`src/rtl/attestation_client_if.sv`:
```
// Link and host-side bundle for the attestation client.
// master: the attestation client (drives tx_*, resp_*, key_ready, bs_ready, status).
// slave:  the environment (responder link, host sources, control and status sink).
//   start/abort/bs_size_bytes : session control
//   tx_data/tx_valid          : words to the responder
//   rx_data/rx_valid          : words from the responder
//   resp_data/resp_valid/resp_done : forwarded CERT_RESPONSE payload
//   key_data/key_valid/key_ready   : CLIENT_KEY payload source
//   bs_data/bs_valid/bs_ready      : bitstream source (hash, IV, ciphertext)
//   busy/done/fail/fail_code       : session status
`timescale 1ns/1ps
interface attestation_client_if;
    logic        start;
    logic        abort;
    logic [31:0] bs_size_bytes;
    logic [31:0] tx_data;
    logic        tx_valid;
    logic [31:0] rx_data;
    logic        rx_valid;
    logic [31:0] resp_data;
    logic        resp_valid;
    logic        resp_done;
    logic [31:0] key_data;
    logic        key_valid;
    logic        key_ready;
    logic [31:0] bs_data;
    logic        bs_valid;
    logic        bs_ready;
    logic        busy;
    logic        done;
    logic        fail;
    logic [2:0]  fail_code;

    modport master (
        input  start, abort, bs_size_bytes, rx_data, rx_valid,
        input  key_data, key_valid, bs_data, bs_valid,
        output tx_data, tx_valid, resp_data, resp_valid, resp_done,
        output key_ready, bs_ready, busy, done, fail, fail_code
    );

    modport slave (
        output start, abort, bs_size_bytes, rx_data, rx_valid,
        output key_data, key_valid, bs_data, bs_valid,
        input  tx_data, tx_valid, resp_data, resp_valid, resp_done,
        input  key_ready, bs_ready, busy, done, fail, fail_code
    );
endinterface

```
`src/rtl/attestation_client.sv`:
```
// Initiator end of the attestation / bitstream-provisioning session. Sends AUTH_REQUEST,
// forwards the CERT_RESPONSE payload to the host, streams CLIENT_KEY and then the encrypted
// bitstream from host-side sources, and reports the responder's final verdict.
// Ports:
//   clk     : clock
//   reset_n : asynchronous active-low reset
//   bus     : attestation_client_if.master (link, host sources, control, status)
// All outputs are registered.
`timescale 1ns/1ps
module attestation_client #(
    parameter int unsigned RESP_WORDS     = 1280,
    parameter int unsigned KEY_WORDS      = 256,
    parameter int unsigned KEY_GAP_CYCLES = 64,
    parameter int unsigned TIMEOUT_CYCLES = 1000000
) (
    input logic                  clk,
    input logic                  reset_n,
    attestation_client_if.master bus
);

    localparam logic [31:0] MsgAuthRequest  = 32'h0000_0001;
    localparam logic [31:0] MsgCertResponse = 32'h0000_0002;
    localparam logic [31:0] MsgClientKey    = 32'h0000_0003;
    localparam logic [31:0] MsgBitstream    = 32'h0000_0004;
    localparam logic [31:0] MsgAuthComplete = 32'h0000_0005;
    localparam logic [31:0] MsgError        = 32'hFFFF_FFFF;

    localparam logic [31:0] RespWords   = 32'(RESP_WORDS);
    localparam logic [31:0] KeyLast     = 32'(KEY_WORDS) - 32'd1;
    localparam logic [31:0] GapLast     = 32'(KEY_GAP_CYCLES) - 32'd1;
    localparam logic [31:0] TimeoutMax  = 32'(TIMEOUT_CYCLES);
    localparam logic [31:0] BsPreWords  = 32'd12;  // 8 hash + 4 IV words

    localparam logic [2:0] FailNone          = 3'd0;
    localparam logic [2:0] FailCertTimeout   = 3'd1;
    localparam logic [2:0] FailPeerError     = 3'd2;
    localparam logic [2:0] FailResultTimeout = 3'd3;
    localparam logic [2:0] FailAbort         = 3'd4;
    localparam logic [2:0] FailBadResult     = 3'd5;

    // Header-emitting phases get their own states so each header lands in the cycle
    // after entry and the payload follows without a bubble.
    typedef enum logic [3:0] {
        StIdle,
        StSendReq,
        StWaitCert,
        StRecvCert,
        StSendKey,
        StKeyData,
        StGap,
        StSendBs,
        StBsSize,
        StBsData,
        StWaitResult,
        StDone,
        StFail
    } state_e;

    state_e      state_q, state_d;
    logic [31:0] cnt_q, cnt_d;
    logic [31:0] timer_q, timer_d;
    logic [31:0] bs_size_q, bs_size_d;
    logic [31:0] tx_data_q, tx_data_d;
    logic        tx_valid_q, tx_valid_d;
    logic [31:0] resp_data_q, resp_data_d;
    logic        resp_valid_q, resp_valid_d;
    logic        resp_done_q, resp_done_d;
    logic        key_ready_q, key_ready_d;
    logic        bs_ready_q, bs_ready_d;
    logic        busy_q, busy_d;
    logic        done_q, done_d;
    logic        fail_q, fail_d;
    logic [2:0]  fail_code_q, fail_code_d;

    logic        go_fail;
    logic [2:0]  go_fail_code;
    logic        peer_error;
    logic        in_busy;
    logic [31:0] timer_inc;
    logic [31:0] bs_last;

    assign peer_error = bus.rx_valid && (bus.rx_data == MsgError);
    assign in_busy    = !(state_q inside {StIdle, StDone, StFail});
    assign timer_inc  = timer_q + 32'd1;
    assign bs_last    = (bs_size_q >> 2) + BsPreWords - 32'd1;

    always_comb begin
        state_d      = state_q;
        cnt_d        = cnt_q;
        timer_d      = timer_q;
        bs_size_d    = bs_size_q;
        tx_data_d    = tx_data_q;
        tx_valid_d   = 1'b0;
        resp_data_d  = resp_data_q;
        resp_valid_d = 1'b0;
        resp_done_d  = 1'b0;
        key_ready_d  = key_ready_q;
        bs_ready_d   = bs_ready_q;
        fail_code_d  = fail_code_q;
        go_fail      = 1'b0;
        go_fail_code = FailNone;

        unique case (state_q)
            StIdle, StDone, StFail: begin
                if (bus.start) begin
                    bs_size_d   = bus.bs_size_bytes;
                    fail_code_d = FailNone;
                    tx_data_d   = MsgAuthRequest;
                    tx_valid_d  = 1'b1;
                    state_d     = StSendReq;
                end
            end
            StSendReq: begin
                timer_d = '0;
                state_d = StWaitCert;
            end
            StWaitCert: begin
                if (bus.rx_valid) begin
                    timer_d = '0;
                    if (bus.rx_data == MsgCertResponse) begin
                        cnt_d   = '0;
                        state_d = StRecvCert;
                    end else if (bus.rx_data == MsgError) begin
                        go_fail      = 1'b1;
                        go_fail_code = FailPeerError;
                    end
                end else if (timer_inc == TimeoutMax) begin
                    go_fail      = 1'b1;
                    go_fail_code = FailCertTimeout;
                end else begin
                    timer_d = timer_inc;
                end
            end
            StRecvCert: begin
                if (cnt_q == RespWords) begin
                    resp_done_d = 1'b1;
                    state_d     = StSendKey;
                end else if (bus.rx_valid) begin
                    resp_data_d  = bus.rx_data;
                    resp_valid_d = 1'b1;
                    cnt_d        = cnt_q + 32'd1;
                    timer_d      = '0;
                end else if (timer_inc == TimeoutMax) begin
                    go_fail      = 1'b1;
                    go_fail_code = FailCertTimeout;
                end else begin
                    timer_d = timer_inc;
                end
            end
            StSendKey: begin
                if (peer_error) begin
                    go_fail      = 1'b1;
                    go_fail_code = FailPeerError;
                end else begin
                    tx_data_d   = MsgClientKey;
                    tx_valid_d  = 1'b1;
                    key_ready_d = 1'b1;
                    cnt_d       = '0;
                    state_d     = StKeyData;
                end
            end
            StKeyData: begin
                if (peer_error) begin
                    go_fail      = 1'b1;
                    go_fail_code = FailPeerError;
                end else if (key_ready_q && bus.key_valid) begin
                    tx_data_d  = bus.key_data;
                    tx_valid_d = 1'b1;
                    cnt_d      = cnt_q + 32'd1;
                    // Drop ready on the final handshake so no extra word is accepted.
                    if (cnt_q == KeyLast) begin
                        key_ready_d = 1'b0;
                        cnt_d       = '0;
                        state_d     = StGap;
                    end
                end
            end
            StGap: begin
                if (peer_error) begin
                    go_fail      = 1'b1;
                    go_fail_code = FailPeerError;
                end else if (cnt_q == GapLast) begin
                    cnt_d   = '0;
                    state_d = StSendBs;
                end else begin
                    cnt_d = cnt_q + 32'd1;
                end
            end
            StSendBs: begin
                if (peer_error) begin
                    go_fail      = 1'b1;
                    go_fail_code = FailPeerError;
                end else begin
                    tx_data_d  = MsgBitstream;
                    tx_valid_d = 1'b1;
                    state_d    = StBsSize;
                end
            end
            StBsSize: begin
                if (peer_error) begin
                    go_fail      = 1'b1;
                    go_fail_code = FailPeerError;
                end else begin
                    tx_data_d  = bs_size_q;
                    tx_valid_d = 1'b1;
                    bs_ready_d = 1'b1;
                    cnt_d      = '0;
                    state_d    = StBsData;
                end
            end
            StBsData: begin
                if (peer_error) begin
                    go_fail      = 1'b1;
                    go_fail_code = FailPeerError;
                end else if (bs_ready_q && bus.bs_valid) begin
                    tx_data_d  = bus.bs_data;
                    tx_valid_d = 1'b1;
                    cnt_d      = cnt_q + 32'd1;
                    if (cnt_q == bs_last) begin
                        bs_ready_d = 1'b0;
                        timer_d    = '0;
                        state_d    = StWaitResult;
                    end
                end
            end
            StWaitResult: begin
                if (bus.rx_valid) begin
                    if (bus.rx_data == MsgAuthComplete) begin
                        state_d = StDone;
                    end else if (bus.rx_data == MsgError) begin
                        go_fail      = 1'b1;
                        go_fail_code = FailPeerError;
                    end else begin
                        go_fail      = 1'b1;
                        go_fail_code = FailBadResult;
                    end
                end else if (timer_inc == TimeoutMax) begin
                    go_fail      = 1'b1;
                    go_fail_code = FailResultTimeout;
                end else begin
                    timer_d = timer_inc;
                end
            end
            default: state_d = StIdle;
        endcase

        // Abort outranks every other event of the cycle.
        if (bus.abort && in_busy) begin
            go_fail      = 1'b1;
            go_fail_code = FailAbort;
        end

        // Any failure kills the streams at once: nothing further leaves the block.
        if (go_fail) begin
            state_d      = StFail;
            fail_code_d  = go_fail_code;
            tx_valid_d   = 1'b0;
            resp_valid_d = 1'b0;
            resp_done_d  = 1'b0;
            key_ready_d  = 1'b0;
            bs_ready_d   = 1'b0;
        end
    end

    // Status flags follow the next state so they change together with it.
    always_comb begin
        busy_d = !(state_d inside {StIdle, StDone, StFail});
        done_d = (state_d == StDone);
        fail_d = (state_d == StFail);
    end

    always_ff @(posedge clk or negedge reset_n) begin
        if (!reset_n) begin
            state_q      <= StIdle;
            cnt_q        <= '0;
            timer_q      <= '0;
            bs_size_q    <= '0;
            tx_data_q    <= '0;
            tx_valid_q   <= 1'b0;
            resp_data_q  <= '0;
            resp_valid_q <= 1'b0;
            resp_done_q  <= 1'b0;
            key_ready_q  <= 1'b0;
            bs_ready_q   <= 1'b0;
            busy_q       <= 1'b0;
            done_q       <= 1'b0;
            fail_q       <= 1'b0;
            fail_code_q  <= FailNone;
        end else begin
            state_q      <= state_d;
            cnt_q        <= cnt_d;
            timer_q      <= timer_d;
            bs_size_q    <= bs_size_d;
            tx_data_q    <= tx_data_d;
            tx_valid_q   <= tx_valid_d;
            resp_data_q  <= resp_data_d;
            resp_valid_q <= resp_valid_d;
            resp_done_q  <= resp_done_d;
            key_ready_q  <= key_ready_d;
            bs_ready_q   <= bs_ready_d;
            busy_q       <= busy_d;
            done_q       <= done_d;
            fail_q       <= fail_d;
            fail_code_q  <= fail_code_d;
        end
    end

    assign bus.tx_data    = tx_data_q;
    assign bus.tx_valid   = tx_valid_q;
    assign bus.resp_data  = resp_data_q;
    assign bus.resp_valid = resp_valid_q;
    assign bus.resp_done  = resp_done_q;
    assign bus.key_ready  = key_ready_q;
    assign bus.bs_ready   = bs_ready_q;
    assign bus.busy       = busy_q;
    assign bus.done       = done_q;
    assign bus.fail       = fail_q;
    assign bus.fail_code  = fail_code_q;

endmodule

```
`src/flat_wrapper.sv`:
```
// flat-port wrapper written by rule: the top's interface ports become plain ports
module attestation_client_flat 
#(
    parameter int unsigned RESP_WORDS     = 1280,
    parameter int unsigned KEY_WORDS      = 256,
    parameter int unsigned KEY_GAP_CYCLES = 64,
    parameter int unsigned TIMEOUT_CYCLES = 1000000
)
  (clk, reset_n, bus_start, bus_abort, bus_bs_size_bytes, bus_rx_data, bus_rx_valid, bus_key_data, bus_key_valid, bus_bs_data, bus_bs_valid, bus_tx_data, bus_tx_valid, bus_resp_data, bus_resp_valid, bus_resp_done, bus_key_ready, bus_bs_ready, bus_busy, bus_done, bus_fail, bus_fail_code);
  attestation_client_if bus_i ();
  input logic clk;
  input logic reset_n;
  input wire logic [$bits(bus_i.start)-1:0] bus_start;
  input wire logic [$bits(bus_i.abort)-1:0] bus_abort;
  input wire logic [$bits(bus_i.bs_size_bytes)-1:0] bus_bs_size_bytes;
  input wire logic [$bits(bus_i.rx_data)-1:0] bus_rx_data;
  input wire logic [$bits(bus_i.rx_valid)-1:0] bus_rx_valid;
  input wire logic [$bits(bus_i.key_data)-1:0] bus_key_data;
  input wire logic [$bits(bus_i.key_valid)-1:0] bus_key_valid;
  input wire logic [$bits(bus_i.bs_data)-1:0] bus_bs_data;
  input wire logic [$bits(bus_i.bs_valid)-1:0] bus_bs_valid;
  output wire logic [$bits(bus_i.tx_data)-1:0] bus_tx_data;
  output wire logic [$bits(bus_i.tx_valid)-1:0] bus_tx_valid;
  output wire logic [$bits(bus_i.resp_data)-1:0] bus_resp_data;
  output wire logic [$bits(bus_i.resp_valid)-1:0] bus_resp_valid;
  output wire logic [$bits(bus_i.resp_done)-1:0] bus_resp_done;
  output wire logic [$bits(bus_i.key_ready)-1:0] bus_key_ready;
  output wire logic [$bits(bus_i.bs_ready)-1:0] bus_bs_ready;
  output wire logic [$bits(bus_i.busy)-1:0] bus_busy;
  output wire logic [$bits(bus_i.done)-1:0] bus_done;
  output wire logic [$bits(bus_i.fail)-1:0] bus_fail;
  output wire logic [$bits(bus_i.fail_code)-1:0] bus_fail_code;
  assign bus_i.start = bus_start;
  assign bus_i.abort = bus_abort;
  assign bus_i.bs_size_bytes = bus_bs_size_bytes;
  assign bus_i.rx_data = bus_rx_data;
  assign bus_i.rx_valid = bus_rx_valid;
  assign bus_i.key_data = bus_key_data;
  assign bus_i.key_valid = bus_key_valid;
  assign bus_i.bs_data = bus_bs_data;
  assign bus_i.bs_valid = bus_bs_valid;
  assign bus_tx_data = bus_i.tx_data;
  assign bus_tx_valid = bus_i.tx_valid;
  assign bus_resp_data = bus_i.resp_data;
  assign bus_resp_valid = bus_i.resp_valid;
  assign bus_resp_done = bus_i.resp_done;
  assign bus_key_ready = bus_i.key_ready;
  assign bus_bs_ready = bus_i.bs_ready;
  assign bus_busy = bus_i.busy;
  assign bus_done = bus_i.done;
  assign bus_fail = bus_i.fail;
  assign bus_fail_code = bus_i.fail_code;
  attestation_client #(.RESP_WORDS(RESP_WORDS), .KEY_WORDS(KEY_WORDS), .KEY_GAP_CYCLES(KEY_GAP_CYCLES), .TIMEOUT_CYCLES(TIMEOUT_CYCLES)) u_core (.clk(clk), .reset_n(reset_n), .bus(bus_i));
endmodule
```
`config.mk`:
```
export PLATFORM = ihp-sg13g2
export DESIGN_NAME = attestation_client_flat
export DESIGN_NICKNAME = d
export VERILOG_FILES = /design/src/rtl/attestation_client_if.sv /design/src/rtl/attestation_client.sv /design/src/flat_wrapper.sv
export SDC_FILE = /design/constraint.sdc
export NUM_CORES = 1
export LEC_CHECK = 0
export ABC_AREA = 1
export BUFFER_PORTS_ARGS = -buffer_cell sg13g2_buf_2
export CORE_MARGIN = 18
export CORE_UTILIZATION = 60
export CTS_BUF_LIST = sg13g2_buf_4
export DETAILED_ROUTE_END_ITERATION = 8
export PLACE_DENSITY = 0.94
export REMOVE_ABC_BUFFERS = 1
export SLEW_MARGIN = 10
export SYNTH_ARGS = -nofsm -noshare
export SYNTH_HDL_FRONTEND = slang
export SYNTH_SLANG_ARGS = --single-unit
```
`constraint.sdc`:
```
create_clock -name clk -period 9.7 [get_ports clk]
set_input_delay 1.94 -clock clk [delete_from_list [all_inputs] [get_ports clk]]
set_output_delay 1.94 -clock clk [all_outputs]
set_load 0.03 [all_outputs]
```
Word level (Yosys, flattened, before mapping)
Index checks and enable logic that the tools add are counted.
- memories: 0
- bits in writable memories: 0
- bits in latches: 0
- ROM bits: 0
- bits of input ports: 135
- register bits after elaboration: 175
- bitwise operators: 1
- add/sub/neg operators: 4
- equal/unequal tests: 46
- reduce and logical (&&, ||, !) cells: 29
- order comparisons: 0
- divide/modulo/power cells: 0
- shift-type cells: 0
- $mul: 0
- mux-type cells: 102
- operator list (operator ; count):
    $mux W32 ; 27
    $pmux W32 S6 ; 2
    $pmux W32 S5 ; 1
    $mux W4 ; 18
    $add A32 B1 Y32 const B ; 2
    $pmux W4 S11 ; 1
    $mux W1 ; 35
    $eq A32 B11 Y1 const B ; 1
    $eq A32 B2 Y1 const B ; 1
    $eq A32 B20 Y1 const B ; 1
    $eq A32 B3 Y1 const B ; 1
    $eq A32 B32 Y1 ; 1
    $eq A32 B32 Y1 const B ; 1
    $eq A32 B6 Y1 const B ; 1
    $eq A32 B8 Y1 const B ; 1
    $sub A32 B1 Y32 const B ; 1
    $add A30 B4 Y31 const B ; 1
    $mux W3 ; 10
    $eq A4 B4 Y1 const B ; 7
    $ne A2 B2 Y1 const B ; 12
    $eq A4 B3 Y1 const B ; 4
    $ne A3 B1 Y1 const B ; 4
    $ne A3 B2 Y1 const B ; 4
    $pmux W3 S4 ; 1
    other kinds (23) ; 44

Depth between registers and ports, before layout
Gate-level depths: netlist (run 1).
- depth after elaboration: 11
- gate-level depth with buffers: 40
- depth with buffers taken out: 40

Least setup slack after synthesis (run 1)
No wires, ideal clock.
- path kind: input port to flip-flop
- start point: in bus_rx_data[20]
- end point: reg u_core.cnt_q[14]
- required time: 9.577 ns
- path buffers: 1
- arrival: 3.427 ns
- stages on the path: 17
- setup slack: 6.150 ns
- cells stage by stage: or2_1 nor3_1 nand4_1 nor3_1 and3_1 nor2b_1 a21oi_1 nand2_1 buf_1 nor2_1 inv_1 nor3_1 nand2_1 nor2_1 nand3_1 nand2_1 a21oi_1
- longest elaborated chain between the ends: 4
- RTL lines (what ; RTL line ; source):
    start, declared ; flat_wrapper.sv:16 ; input wire logic [$bits(bus_i.rx_data)-1:0] bus_rx_data;
    $eq A32 B32 Y1 ; attestation_client.sv:82 ; assign peer_error = bus.rx_valid && (bus.rx_data == MsgError);
    $logic_and A1 B1 Y1 ; attestation_client.sv:82 ;
    $ne A2 B2 Y1 (no line) ; - ;
    $reduce_and A11 Y1 (no line) (*) ; - ;
    end signal, assigned ; attestation_client.sv:291 ; cnt_q <= cnt_d;
    end, declared ; attestation_client.sv:60 ; logic [31:0] cnt_q, cnt_d;
Every way passes the cells marked *; elsewhere a longest branch is shown, timed or not.
A chain may end at the register's enable or synchronous reset.

Worst setup path in the final report (run 1)
- start point: reg u_core.bs_size_q[6]
- end point: reg u_core.timer_q[21]
- longest elaborated chain between the ends: 5
- RTL lines (what ; RTL line ; source):
    start, declared ; attestation_client.sv:62 ; logic [31:0] bs_size_q, bs_size_d;
    start signal, assigned ; attestation_client.sv:293 ; bs_size_q <= bs_size_d;
    $add A30 B4 Y31 ; attestation_client.sv:85 ; assign bs_last = (bs_size_q >> 2) + BsPreWords - 32'd1;
    $sub A32 B1 Y32 ; attestation_client.sv:85 ;
    $eq A32 B32 Y1 ; attestation_client.sv:219 ; if (cnt_q == bs_last) begin
    $ne A2 B1 Y1 (no line) ; - ;
    $reduce_and A6 Y1 (no line) ; - ;
    end signal, assigned ; attestation_client.sv:292 ; timer_q <= timer_d;
    end, declared ; attestation_client.sv:61 ; logic [31:0] timer_q, timer_d;
Every way passes these cells.

==> results of run 1 <==
==> state kept, by name (all words and copies together) (netlist names), 3 cells and up <==
name,cells
u_core.bus.tx_data,32
u_core.state_q,4
u_core.bs_size_q,32
u_core.bus.resp_data,32
u_core.bus.fail_code,3
u_core.cnt_q,32
u_core.timer_q,32
==> power by group <==
group	total, mW	switching [mW]	internal (mW)
clock network	0.376	0.185	0.190
registers	1.37	0.110	1.26
logic	1.02	0.654	0.368
total	2.77	0.949	1.82
==> worst paths after layout <==
| path | startpoint | end | slack, ns |
|---|---|---|---|
| setup / recovery | u_core.bs_size_q[6] | u_core.timer_q[21] | 5.19 |
| hold / removal | u_core.bus.tx_data[7] | u_core.bus.tx_data[7] | 0.29 |
| min in group asynchronous | reset_n | u_core.bs_size_q[17] | 1.76 |
| hold reg to reg | u_core.bus.tx_data[7] | u_core.bus.tx_data[7] | 0.29 |
| max in group asynchronous | reset_n | u_core.timer_q[30] | 6.70 |
| setup reg to reg | u_core.bs_size_q[6] | u_core.timer_q[21] | 5.19 |
==> layout make-up <==
type | count | area [µm²]
timing repair buffer | 291 | 2490
clock inverter | 15 | 81.6
fill | 1448 | 9790
multi-input combinational | 973 | 9220
clock buffer | 49 | 711
sequential | 175 | 8570
inverter | 169 | 934
==> critical path, stage by stage, from the launching register on <==
cell and delay (ns):
dfrbpq_1 0.24, inv_4 0.05, nor3_2 0.22, nand4_1 0.30, nor3_2 0.16, nand4_1 0.25
nor3_2 0.18, nand4_1 0.30, nor2_1 0.16, xnor2_1 0.21, nor2b_2 0.18, nand3_1 0.16
nor3_2 0.13, nand3_1 0.19, nor2_2 0.11, nand2b_2 0.07, xor2_1 0.14, nor2_2 0.08
nand4_1 0.17, a21oi_2 0.11, buf_1 0.15, buf_1 0.17, buf_1 0.21, buf_1 0.20
nand3_1 0.14, o21ai_1 0.08
==> per-layer routing <==
metal / GRT usage (%) / vias up
Metal5: 0 / -
Metal4: 0.962 / 10
Metal3: 18.3 / 568
Metal2: 32.7 / 4860
Metal1: - / 5260
==> stage by stage <==
step / std cells / power (mW)
6_report: 1672 / 2.77
3_5_place_dp: 1608 / 2.38
2_1_floorplan: 1317 / 2.02
4_1_cts: 1672 / 2.75
5_1_grt: 1672 / 2.91
3_3_place_gp: 1608 / 2.34
==> cell families after synthesis <==
kind of cell	Yosys count
DFF	175
muxes	45
xor gates and xnor gates	50
buffers and inverters	221
and+or+nand+nor	689
AOI/OAI and AO/OA	189
==> cells in the final DEF (no fill, tap or decap), types with 3 or more instances in the layout <==
cell and count:
a21o_1 3, a21oi_1 54, a21oi_2 3, a221oi_1 36
a22oi_1 8, and2_1 3, and3_1 4, buf_1 82
buf_2 209, buf_4 49, dfrbpq_1 175, inv_1 180
mux2_1 44, nand2_1 254, nand2_2 7, nand2b_1 20
nand3_1 96, nand3b_1 9, nand4_1 21, nor2_1 152
nor2_2 11, nor2b_1 51, nor3_1 27, nor3_2 6
nor4_1 24, o21ai_1 85, xnor2_1 44, xor2_1 6
==> flow_summary.ini, run 1 <==
[grt]
antenna_found_initial = 0
grt_max_degree = 17
grt_overflow = 0
grt_pass1_wl_um = 68600
grtUsageTotal_pct = 12.6
grt_pass1_vias = 10200

[sta]
clock_skew_ns = 0.0208
hold_viol = 0
post-route-period-util_pct = 46.5
max_slew_margin_pct = 84.2
drv_fanout = 1
finalSetupTns_ns = 0
max_clock_freq_ghz = 0.222
whs_ns = 0.291
fin_ws_ns = 5.19
worstMarginPinSlew_ns = 0.397
rsz0062_at_grt = no
min_period_ns = 4.51
setup_violations = 0
final_max_slew_viol_count = 0

[cts]
postCtsSetupBuffers = 0
cts_buffers = 49
path_clk_slew_ns = 0.05
cts_hold_buffers = 0
clk_latency_ns = 0.40
h-tree-depth = 5
cts_sinks = 175
cts_tree = done
clock-root-buffer = buf_4
clk_path_buf_depth = 3
post_cts_resized = 0

[critical_path]
path_max_fanout = 8
worst_ep_arrival_time_ns = 4.77
crit_path_start_kind = flop
reg2regPathDepth = 25
worst-setup-path-type = reg2reg
crit_path_end_kind = flop
required_ns = 9.96

[drt]
dr_wl_metal3_um = 17900
wirelength_um = 44500
wl_per_cell_um = 26.6
wl_metal2_um = 22900
vias_per_cell = 6.40
wl_metal4_um = 3660
drc = 0
drt-initial-drc-count = 905
ant_nets = 0
first_pass_iters = 5
topRoutingLayerUsed = Metal5
num_vias = 10700

[synthesis]
synth_seq_area_share_pct = 44.3
synthMuxAreaShare_pct = 4.23
synth_compound_area_share_pct = 10.1
synth_xor_area_share_pct = 3.75
netlist_area_um2 = 19300
ys_top_cells_by_area = dfrbpq_1 44%, nand2_1 9.5%, nor2_1 5.7%, inv_1 4.6%, nand3_1 4.5%
synthTopCellsByCount = 254 x nand2_1, 175 x dfrbpq_1, 165 x inv_1
synthDistinctLibCells = 35
postSynthCellCount = 1369
synth_comb_area_leader = simple AND/OR/NAND/NOR gates
ys_ff_latch = 175
yosysTopAreaCellShare_pct = 44.3
synthSimpleGateAreaFrac_pct = 29.6
yosys_warnings = 1
ys.flop_type = dfrbpq_1
syn_avg_cell_area_um2 = 14.1
synth.most_common_cell = nand2_1
yosys.area.top_type = dfrbpq_1

[floorplan]
die_area_um2 = 46400
ioPinCount = 210
initial_core_util_pct = 60.8
rows = 47
die_w_um = 216
die_y_um = 216
core_um2 = 31800
nWellTaps = 0

[min_path]
hold_path_class = reg2reg
worstHoldPathCells = 2

[status]
failed_checks = max-fanout violations
status = finished, violations left

[placed_design]
post_dp_cell_area_um2 = 21200
portBuffers = 209
globalplace.congestion = 0.551
hpwl_um = 35400
place_ws_ns = 5.29

[power_and_ir_drop]
p_per_area_nw_per_um2 = 126
vdd_drop_max_mv = 1.74
power.leakage_nw = 750

[flow_run]
drv_cap = 0

[layout]
nNetsFinal = 1794
layout-drive-gt1-share_pct = 17.5
area_delta_synth_final_pct = 13.9
fin_area_um2 = 22000
num_antenna_cells = 0
post-route-util_pct = 69.2
Power figures use the tool's default switching activity.
==> run 2: changes to the inputs <==
Settings changed: CORE_UTILIZATION 60 to 58, PLACE_DENSITY 0.94 to 0.92.
Clock period 9.7 ns to 4.7 ns, I/O delays scaled along.
==> run 2 against run 1 <==
The flow still finishes with violations (max-fanout violations). Via count shrank 3.8%. Critical path depth rose by 5. Clock power grew 100%. Sequential share of layout area barely moved.
==> flow_summary.ini, run 2 (same netlist as run 1, synthesis figures left out) <==
[cts]
path_clk_slew_ns = 0.04
clk_path_buf_depth = 3
post_cts_resized = 0
h-tree-depth = 5
cts_sinks = 175
clk_latency_ns = 0.40
postCtsSetupBuffers = 0
cts_hold_buffers = 0
clock-root-buffer = buf_4
cts_tree = done
cts_buffers = 49

[drt]
vias_per_cell = 6.17
drt-initial-drc-count = 632
wl_per_cell_um = 25.6
wirelength_um = 42700
first_pass_iters = 4
drc = 0
num_vias = 10300
ant_nets = 0

[floorplan]
core_um2 = 33000
rows = 48
initial_core_util_pct = 58.6
die_y_um = 219
nWellTaps = 0
die_w_um = 219
die_area_um2 = 47800
ioPinCount = 210

[layout]
fillers = 1659
final_cell_mix = 254 x nand2_1, 212 x buf_2, 180 x inv_1
nNetsFinal = 1791
final_common_cell = nand2_1
multi_input_area_um2 = 9220
num_antenna_cells = 0
regArea_um2 = 8570
area_delta_synth_final_pct = 13.8
instances_no_fill = 1669
layout-drive-gt1-share_pct = 17.7

[power_and_ir_drop]
p_comb_share_pct = 36.8
seqPwrFrac_pct = 49.6
power.leakage_nw = 802
clkPwrFrac_pct = 13.6
p_sw_mw = 1.92
swShare_pct = 33.9
p_per_area_nw_per_um2 = 258
p_int_mw = 3.75
vdd_drop_max_mv = 5.57

[placed_design]
dp_cells = 1605
globalplace.congestion = 0.580
place_ws_ns = 0.504
portBuffers = 209
hpwl_um = 34500

[critical_path]
worst-setup-path-type = reg2reg
crit_path_start_kind = flop
cpMostUsedCell = nor2_2
slowest_stage = nand4_1
required_ns = 4.94
path_max_fanout = 8
crit_path_end_kind = flop
critPathMaxStageDelay_ns = 0.34
worst_ep_arrival_time_ns = 4.54
r2r_slack_ns = 0.41

[sta]
max_slew_margin_pct = 80.6
rsz0062_at_grt = no
min_period_ns = 4.29
setup_violations = 0
post-route-period-util_pct = 91.3
max_clock_freq_ghz = 0.233
worstMarginPinSlew_ns = 0.486
drv_fanout = 1
finalSetupTns_ns = 0
clock_skew_ns = 0.0142
final_max_slew_viol_count = 0
hold_viol = 0
fin_ws_ns = 0.407

[grt]
grt_pass1_vias = 9933
antenna_found_initial = 0
grt_pass1_wl_um = 66700
grtUsageTotal_pct = 11.7
grt_max_degree = 17
grt_overflow = 0

[flow_run]
drv_cap = 0

[min_path]
hold_path_class = reg2reg

[status]
failed_checks = max-fanout violations
status = finished, violations left
run 2: critical path, delay by kind of cell, from the launching register on:
family | cells | cell delay, ns
AOI/OAI and AO/OA | 1 | 0.04
DFF | 1 | 0.24
and+or+nand+nor | 26 | 3.55
xor gates and xnor gates | 1 | 0.17
buffers and inverters | 2 | 0.12
run 2: metal layers:
layer,up-vias,global-route usage [%],wire length (µm)
Metal5,-,0,15
Metal4,2,0.582,2580
Metal3,432,17.4,17800
Metal2,4612,30.2,22300
Metal1,5250,-,-
run 2: power groups by stage:
| stage | Combinational, mW | Sequential [mW] | Clock, mW |
|---|---|---|---|
| floorplan | 1.19 | 2.97 | 0 |
| global placement | 1.99 | 2.83 | 0 |
| detailed placement | 2.06 | 2.84 | 0 |
| CTS | 2.07 | 2.82 | 0.768 |
| global route | 2.30 | 2.85 | 0.839 |
| finish | 2.09 | 2.82 | 0.770 |
run 2: path summary, 6_finish.rpt:
kind / from / to / depth (start not counted)
worst max-delay path: u_core.timer_q[0] / u_core.bus.busy / 30
worst min-delay path: u_core.bus.tx_data[20] / u_core.bus.tx_data[20] / 2
worst max register to register: u_core.timer_q[0] / u_core.bus.busy / 30
worst min register to register: u_core.bus.tx_data[20] / u_core.bus.tx_data[20] / 2
max in group asynchronous: reset_n / u_core.bs_size_q[5] / 6
min in group asynchronous: reset_n / u_core.bs_size_q[19] / 1
run 2: cell type report:
cell class | count | share of cell area (%)
clock inverters | 15 | 0.371
inverters | 169 | 4.25
multi-input cells | 973 | 41.9
repair buffers | 288 | 11.2
flip-flops and latches | 175 | 39.0
clock buffers | 49 | 3.23
run 2: per-stage QoR:
stage / area [µm²] / util [%] / total power [mW] / hold WS (ns)
6_report: 22000 / 66.7 / 5.68 / 0.291
5_1_grt: 22000 / 66.7 / 5.98 / 0.311
4_1_cts: 22000 / 66.7 / 5.66 / 0.295
3_5_place_dp: 21200 / 64.2 / 4.90 / 0.281
3_3_place_gp: 21200 / 64.2 / 4.81 / 0.277
2_1_floorplan: 18700 / - / 4.16 / 0.285
==> run 3: changes to the inputs <==
Settings changed: PLACE_DENSITY 0.92 to 0.87.
==> run 3 against run 2 <==
The flow still finishes with violations (max-fanout violations). Sequential power barely moved. Setup slack improved by 0.027 ns. Critical path depth fell by 7. Clock-buffer cell count did not move. Die area did not move. Critical endpoint is now u_core.timer_q[17]. Largest power group unchanged.
==> flow_summary.ini, run 3 (same netlist as run 1, synthesis figures left out) <==
[placed_design]
hpwl_um = 33500
place_ws_ns = 0.510
portBuffers = 209
globalplace.congestion = 0.573

[sta]
final_max_slew_viol_count = 0
clock_skew_ns = 0.0191
worstMarginPinSlew_ns = 0.361
fin_ws_ns = 0.434
hold_viol = 0
post-route-period-util_pct = 90.8
min_period_ns = 4.27
drv_fanout = 1
rsz0062_at_grt = no
setup_violations = 0
max_slew_margin_pct = 85.6
finalSetupTns_ns = 0
max_clock_freq_ghz = 0.234

[grt]
grt_max_degree = 17
grt_pass1_vias = 9926
grt_overflow = 0
antenna_found_initial = 0
grtUsageTotal_pct = 11.3
grt_pass1_wl_um = 64600

[layout]
nNetsFinal = 1795
post-route-util_pct = 66.7
final_common_cell = nand2_1
layout-drive-gt1-share_pct = 17.5
fillers = 1669
area_delta_synth_final_pct = 13.9
final_cell_mix = 254 x nand2_1, 209 x buf_2, 180 x inv_1
num_antenna_cells = 0

[critical_path]
path_max_fanout = 8
crit_start = u_core.bs_size_q[5]
crit_path_start_kind = flop
reg2regPathDepth = 23
crit_path_end_kind = flop
timing.rr.start = u_core.bs_size_q[5]
required_ns = 4.95
worst-setup-path-type = reg2reg
worst_ep_arrival_time_ns = 4.52

[drt]
wl_per_cell_um = 24.6
drt-initial-drc-count = 599
num_vias = 10000
wirelength_um = 41200
drc = 0
ant_nets = 0
vias_per_cell = 5.99
first_pass_iters = 5

[status]
status = finished, violations left
failed_checks = max-fanout violations

[floorplan]
ioPinCount = 210
die_area_um2 = 47800
core_um2 = 33000
rows = 48
die_y_um = 219
initial_core_util_pct = 58.6
die_w_um = 219
nWellTaps = 0

[cts]
cts_hold_buffers = 0
clock-root-buffer = buf_4
cts_tree = done
post_cts_resized = 0
h-tree-depth = 5
cts_sinks = 175
clk_latency_ns = 0.40
path_clk_slew_ns = 0.04
postCtsSetupBuffers = 0
cts_buffers = 49
clk_path_buf_depth = 3

[min_path]
worstHoldStart = u_core.bus.tx_data[20]
worstHoldPathCells = 2
hold_path_class = reg2reg

[power_and_ir_drop]
vdd_drop_max_mv = 4.16
power.leakage_nw = 800
p_per_area_nw_per_um2 = 257

[flow_run]
drv_cap = 0
run 3: cell count changes in the layout (fill, tap and decap cells not counted), sizes merged:
cell and change:
buf +4
run 3: power breakdown:
group	switching, mW	total (mW)	internal, mW
clock network	0.381	0.773	0.391
registers	0.216	2.81	2.60
logic	1.30	2.07	0.765
run 3: area by class of cell:
type / count / area (µm²) / share of cell area, %
repair buffers: 292 / 2500 / 11.3
multi-input cells: 973 / 9220 / 41.9
clock buffers: 49 / 711 / 3.23
clock inverters: 15 / 81.6 / 0.371
flip-flops and latches: 175 / 8570 / 38.9
inverters: 169 / 934 / 4.24
run 3: final timing paths:
check / end / slack (ns)
max: u_core.timer_q[17] / 0.43
min: u_core.bus.tx_data[20] / 0.29
max reg2reg: u_core.timer_q[17] / 0.43
min reg2reg: u_core.bus.tx_data[20] / 0.29
max in group asynchronous: u_core.bus.resp_data[5] / 2.74
min in group asynchronous: u_core.cnt_q[10] / 0.78
run 3: layer usage:
metal,track usage [%],share of wire (%),routed length (µm),up-vias
Metal5,0,0,0,-
Metal2,29.4,54,22300,4479
Metal1,-,-,-,5250
Metal4,0.111,3.7,1540,0
Metal3,17.1,42,17400,285
run 3: critical path, stage by stage (launching register included):
cell	delay, ns
dfrbpq_1	0.24
nor2_2	0.07
nor3_2	0.18
nand4_1	0.28
nor3_2	0.16
nand4_1	0.27
nor3_2	0.20
nand4_1	0.32
nor2_1	0.16
xnor2_1	0.20
nor2b_2	0.17
nand3_1	0.15
nor3_2	0.13
nand3_1	0.19
nor2_2	0.12
nand2b_2	0.08
xor2_1	0.13
nor2_2	0.08
nand4_1	0.20
a21oi_2	0.26
buf_1	0.21
buf_1	0.18
nand3b_1	0.11
o21ai_1	0.05
run 3: per-stage QoR:
step                      hold slack, ns  area (µm²)  total power, mW  cells
after floorplan                    0.285       18700             4.16   1317
after global placement             0.278       21200             4.82   1609
after detailed placement           0.283       21200             4.88   1609
after CTS                          0.297       22000             5.65   1673
after global routing               0.306       22000             5.97   1673
final                              0.293       22000             5.65   1673
